===== src/rtl/red_digit.sv =====
// GF(2) polynomial reducer: computes reduc_in mod P for a run-time selectable
// reduction polynomial P of degree m <= DATA_WIDTH.
// DIGIT leading positions of the remainder are eliminated per RUN cycle.
//
// state  | meaning
// -------+------------------------------------------------------------
// S_IDLE | waiting for op_enable; request latched on the accept edge
// S_RUN  | eliminating DIGIT remainder positions per cycle
// S_DONE | single cycle; op_finish pulses on the edge that leaves it
module red_digit #(
   parameter int DATA_WIDTH = 8,
   parameter int DIGIT      = 1
) (
   input  logic                            clk,
   input  logic                            rst,
   input  logic                            op_enable,
   input  logic [$clog2(DATA_WIDTH):0]     polyn_grade,
   input  logic [DATA_WIDTH:0]             polyn_red_in,
   input  logic [2*DATA_WIDTH-1:0]         reduc_in,
   output logic [DATA_WIDTH-1:0]           out,
   output logic                            op_finish,
   output logic                            busy,
   output logic                            op_error
);

   localparam int W2  = 2 * DATA_WIDTH;
   localparam int GW  = $clog2(DATA_WIDTH) + 1;
   localparam int GW1 = GW + 1;
   localparam int IW  = $clog2(W2);
   localparam int CW  = IW + 1;

   typedef enum logic [1:0] {
      S_IDLE = 2'd0,
      S_RUN  = 2'd1,
      S_DONE = 2'd2
   } state_t;

   state_t state_q, state_nxt;

   logic [GW-1:0]         grade_q;
   logic [DATA_WIDTH:0]   poly_q;
   logic [W2-1:0]         rem_q;
   logic [IW-1:0]         idx_q;
   logic [CW-1:0]         pos_q;
   logic [DATA_WIDTH-1:0] out_q;
   logic                  err_q;
   logic                  fin_q;

   logic [DATA_WIDTH:0]   poly_mask;
   logic [DATA_WIDTH:0]   lead_onehot;
   logic                  grade_ok;
   logic                  req_valid;
   logic [CW-1:0]         pos_load;
   logic                  accept;
   logic                  run_last;

   logic [W2-1:0]         rem_nxt;
   logic [W2-1:0]         poly_ext;
   logic [IW-1:0]         j_pos;
   logic [IW-1:0]         sh_amt;

   // Request qualification: degree in range and its leading coefficient set.
   // Coefficients above the degree are masked off so they never reach the datapath.
   always_comb begin
      poly_mask   = ~({(DATA_WIDTH+1){1'b1}} << polyn_grade << 1);
      lead_onehot = {{DATA_WIDTH{1'b0}}, 1'b1} << polyn_grade;
      grade_ok    = (polyn_grade != '0) &&
                    ({1'b0, polyn_grade} <= GW1'(DATA_WIDTH));
      req_valid   = grade_ok && (|(polyn_red_in & lead_onehot));
      pos_load    = CW'(W2) - CW'(polyn_grade);
      accept      = (state_q == S_IDLE) && op_enable;
      // pos_q counts remaining positions >= m; last cycle when DIGIT or fewer remain
      run_last    = (state_q == S_RUN) && (pos_q <= CW'(DIGIT));
   end

   // One RUN step: eliminate positions idx_q downto max(idx_q-DIGIT+1, m),
   // each XOR feeding the next so a cleared bit can create lower set bits.
   always_comb begin
      rem_nxt  = rem_q;
      poly_ext = W2'(poly_q);
      j_pos    = '0;
      sh_amt   = '0;
      for (int k = 0; k < DIGIT; k++) begin
         if ({1'b0, idx_q} >= (CW'(k) + {1'b0, grade_q})) begin
            j_pos  = idx_q - IW'(k);
            sh_amt = j_pos - IW'(grade_q);
            if (rem_nxt[j_pos]) begin
               rem_nxt = rem_nxt ^ (poly_ext << sh_amt);
            end
         end
      end
   end

   // State register.
   always_ff @(posedge clk or posedge rst) begin
      if (rst) begin
         state_q <= S_IDLE;
      end else begin
         state_q <= state_nxt;
      end
   end

   // Next-state logic and busy flag.
   always_comb begin
      state_nxt = state_q;
      busy      = 1'b0;
      case (state_q)
         S_IDLE: begin
            if (op_enable) begin
               state_nxt = req_valid ? S_RUN : S_DONE;
            end
         end
         S_RUN: begin
            busy = 1'b1;
            if (run_last) begin
               state_nxt = S_DONE;
            end
         end
         S_DONE: begin
            busy      = 1'b1;
            state_nxt = S_IDLE;
         end
         default: begin
            state_nxt = S_IDLE;
         end
      endcase
   end

   // Operand latch, remainder/index/position update and result registers.
   always_ff @(posedge clk or posedge rst) begin
      if (rst) begin
         grade_q <= '0;
         poly_q  <= '0;
         rem_q   <= '0;
         idx_q   <= '0;
         pos_q   <= '0;
         out_q   <= '0;
         err_q   <= 1'b0;
         fin_q   <= 1'b0;
      end else begin
         fin_q <= (state_q == S_DONE);
         if (accept) begin
            grade_q <= polyn_grade;
            poly_q  <= polyn_red_in & poly_mask;
            rem_q   <= reduc_in;
            idx_q   <= IW'(W2 - 1);
            pos_q   <= pos_load;
            err_q   <= ~req_valid;
            // a valid request keeps the previous result visible until RUN ends
            if (!req_valid) begin
               out_q <= '0;
            end
         end else if (state_q == S_RUN) begin
            rem_q <= rem_nxt;
            idx_q <= idx_q - IW'(DIGIT);
            pos_q <= pos_q - CW'(DIGIT);
            if (run_last) begin
               out_q <= rem_nxt[DATA_WIDTH-1:0];
            end
         end
      end
   end

   assign out       = out_q;
   assign op_finish = fin_q;
   assign op_error  = err_q;

endmodule


===== config.mk =====
export PLATFORM = ihp-sg13g2
export DESIGN_NAME = red_digit
export DESIGN_NICKNAME = d
export VERILOG_FILES = /design/src/rtl/red_digit.sv
export SDC_FILE = /design/constraint.sdc
export NUM_CORES = 1
export LEC_CHECK = 0
export BUFFER_PORTS_ARGS = -buffer_cell sg13g2_buf_4
export CELL_PAD_IN_SITES_DETAIL_PLACEMENT = 2
export CELL_PAD_IN_SITES_GLOBAL_PLACEMENT = 2
export CORE_UTILIZATION = 35
export DETAILED_ROUTE_END_ITERATION = 12
export HOLD_SLACK_MARGIN = 0.03
export PLACE_DENSITY_LB_ADDON = 0.1
export SYNTH_ARGS = -nofsm -noshare
export SYNTH_HDL_FRONTEND = slang
export SYNTH_SLANG_ARGS = --single-unit

===== constraint.sdc =====
create_clock -name clk -period 4.8 [get_ports clk]
set_input_delay 0.72 -clock clk [delete_from_list [all_inputs] [get_ports clk]]
set_output_delay 0.72 -clock clk [all_outputs]
set_load 0.005 [all_outputs]

==> metrics.md <==
| Metric | Value |
|---|---|
| Run status | `completed` |
| I/O pins | `43` |
| Post-CTS Setup Inserts | `0` |
| Root buf cell | `buf_4` |
| Max-fanout violation count | `0` |
| Kind of critical path | `register to register` |
| Cell area after layout | `7238 sq um` |
| Syn_nets | `443` |
| Overall power | `2.221 mW` |
| CTS Buffer Depth | `2` |
| Area of placed instances | `7074 sq um` |
| CP max FO | `8` |
| Grt total ovfl | `0` |
| Core Area | `18,680 sq um` |
| GRT Metal4 Usage | `0%` |
| Clock Latency Late Sink | `240 ps` |
| Final-layout fill cell count | `1,275` |
| Startpoint types | `register` |
| Worst slew margin | `80.41%` |
| Die area | `29,930 sq um` |
| Unique cell type count in the Yosys netlist | `36` |
| Post-DRT Antenna Nets | `0` |
| Yosys warns | `1` |
| Area grow syn2layout | `8.603%` |
| Chip Height | `173.0 microns` |
| Worst ir drop on vdd | `15,810 uV` |
| Slowest cell on crit path | `dfrbpq_1` |
| Final nets | `500` |
| Most common cell after layout, fill and taps aside | `buf_4` |
| Setup Skew | `9.174 ps` |
| Pwr Density | `306.9 nW/um^2` |
| Pin count of the biggest net entering global routing | `9` |
| Synthesized area per cell | `16.21 sq um` |
| Clock Pin Slew Worst Setup and Hold Paths | `50 ps` |
| Remaining DRCs | `0` |
| Max-cap violations | `0` |
| Count of buffers from port buffering | `42` |
| Arr. time, crit path | `2350 ps` |
| Resize count post-CTS | `0` |
| Final Setup Violations | `0` |
| Hold WC Path Type | `register to register` |
| Hold_buf cts | `0` |
| Row cnt | `36` |
| Mapped cell area | `6664 sq um` |
| Hpwl dp | `12.58 mm` |
| CP required | `4930 ps` |
| First-pass GRT wire length | `24.31 mm` |
| Minimum clock period | `2225 ps` |
| Pins over their slew limit | `0` |
| Routing usage on Metal3 | `10.44%` |
| Routed vias | `3,143` |
| Iter 0 DRT Violations | `176` |
| Initial antenna violation count | `0` |
| Grt Metal2 use | `19.16%` |
| Hold Violations, Final | `0` |
| GRT busiest layer | `Metal2` |
| Routed len/inst | `32.82 microns` |
| Worst path most repeated cell | `buf_1` |
| Vias/cell | `6.659` |
| # Taps | `0` |
| Mapped Cells | `411` |
| Setup_tns | `0 ps` |
| Sequential share of the synthesized area | `36.76%` |
| GRT Total Usage | `7.143%` |
| H-tree levels | `3` |
| Post-synthesis register bit count | `50` |
| CTS buffer count | `9` |
| TritonRoute pass-1 iters | `4` |
| Static leakage | `737.4 nW` |
| Initial Utilization | `35.67%` |
| RePlAce Congestion | `0.4749` |
| Share of cells above drive strength 1 | `13.77%` |
| Antenna fix cells | `0` |
| CTS tree | `built` |
| Die width | `173.0 microns` |
| Total Routed Length | `15.49 mm` |
| Worst Setup End Kind | `register` |
| Vias in the first global route | `3,435` |
| RSZ-0062 raised after global routing | `no` |
| Fmax | `449.5 MHz` |
| Final period util | `46.35%` |
| Worst-Margin Slew | `491.3 ps` |
| Sink Count | `50` |
| Most frequent cells in the layout | `buf_4 (51), dfrbpq_1 (50), o21ai_1 (45), nand2_1 (45), buf_1 (36)` |
| Worst path max stage delay | `380 ps` |
| CP cell instances | `inv_1, a221oi_1, o21ai_1, a21o_1, buf_1, buf_1, buf_1, nor4_1, a221oi_1, nand3_1` |
cell type report:
class	count	area, sq um	share of cell area, %
Clock inverter	6	32.66	0.4512
Inverter	22	119.8	1.655
Timing Repair Buffer	78	870.9	12.03
Multi-Input combinational cell	307	3634	50.21
Sequential cell	50	2449	33.84
Clock buffer	9	130.6	1.805
Yosys cell counts:
library cell | instances | area (sq um)
dfrbpq_1 | 50 | 2449
nand2_1 | 45 | 326.6
o21ai_1 | 45 | 408.2
xnor2_1 | 24 | 348.4
inv_1 | 22 | 119.8
mux2_1 | 21 | 381.0
nand3_1 | 21 | 190.5
nor2_1 | 16 | 116.1
buf_1 | 14 | 101.6
a22oi_1 | 12 | 130.2
nand2b_1 | 11 | 99.79
a21oi_1 | 10 | 90.72
and2_1 | 10 | 90.72
mux4_1 | 10 | 381.0
or3_1 | 9 | 114.3
a21o_1 | 8 | 101.6
a221oi_1 | 7 | 101.6
buf_8 | 7 | 165.1
nor3_1 | 7 | 63.50
nor2b_1 | 6 | 54.43
nor4_1 | 6 | 65.32
xor2_1 | 6 | 87.09
buf_2 | 5 | 45.36
nor3_2 | 5 | 81.65
or4_1 | 5 | 72.58
buf_4 | 4 | 58.06
nand3b_1 | 4 | 50.80
nor4_2 | 4 | 87.09
or2_1 | 4 | 36.29
and3_1 | 3 | 38.10
buf_16 | 2 | 90.72
mux2_2 | 2 | 39.92
nand4_1 | 2 | 21.77
nor2b_2 | 2 | 25.40
a21oi_2 | 1 | 14.52
and4_1 | 1 | 14.52
registers in the layout, indices dropped and copies added (netlist names):
register / count
idx_q: 4
rem_q: 16
pos_q: 5
state_q: 2
op_finish: 1
grade_q: 4
out: 8
op_error: 1
poly_q: 9
power breakdown:
group	switching (mW)	total [mW]	internal [mW]
clock	0.103	0.177	0.0731
combinational	0.636	1.15	0.511
sequential	0.106	0.897	0.791
routing by layer:
layer	up-vias	part of all wire (%)	wire (microns)
Metal2	1501	57	8882
Metal3	25	42	6473
Metal1	1617	-	-
Metal5	-	0	0
Metal4	0	0.88	136
path summary, 6_finish.rpt:
path / startpoint / to / slack (ps) / cells past startpoint
worst max-delay path: idx_q[2]$_DFFE_PP0P_ / rem_q[15]$_DFFE_PP0P_ / 2580 / 10
worst min-delay path: out[6]$_DFFE_PP0P_ / out[6]$_DFFE_PP0P_ / 290 / 2
worst max register to register: idx_q[2]$_DFFE_PP0P_ / rem_q[15]$_DFFE_PP0P_ / 2580 / 10
worst min register to register: out[6]$_DFFE_PP0P_ / out[6]$_DFFE_PP0P_ / 290 / 2
max in group asynchronous: rst / poly_q[7]$_DFFE_PP0P_ / 3280 / 5
min in group asynchronous: rst / rem_q[12]$_DFFE_PP0P_ / 930 / 3
through the flow:
stage	worst slack, ps	cells	utilization [%]	hold slack (ps)
after floorplan	2934	411	-	269.9
after global placement	2557	457	37.87	274.1
after detailed placement	2467	457	37.87	279.2
after CTS	2575	472	38.74	295.0
after global routing	2345	472	38.74	308.6
final	2575	472	38.74	290.5
critical path: cells and delay by family, from the launching register on:
kind	cells	cell delay (ps)
compound gates	4	880
buf+inv	4	620
flops	1	380
simple gates	2	230
kinds of logic after synthesis:
family | after synthesis | share of synthesized area (%)
flops | 50 | 36.76
buf+inv | 54 | 8.713
xor+xnor | 30 | 6.535
compound gates | 83 | 12.71
simple gates | 161 | 23.25
mux | 33 | 12.03
Power figures use the tool's default switching activity.
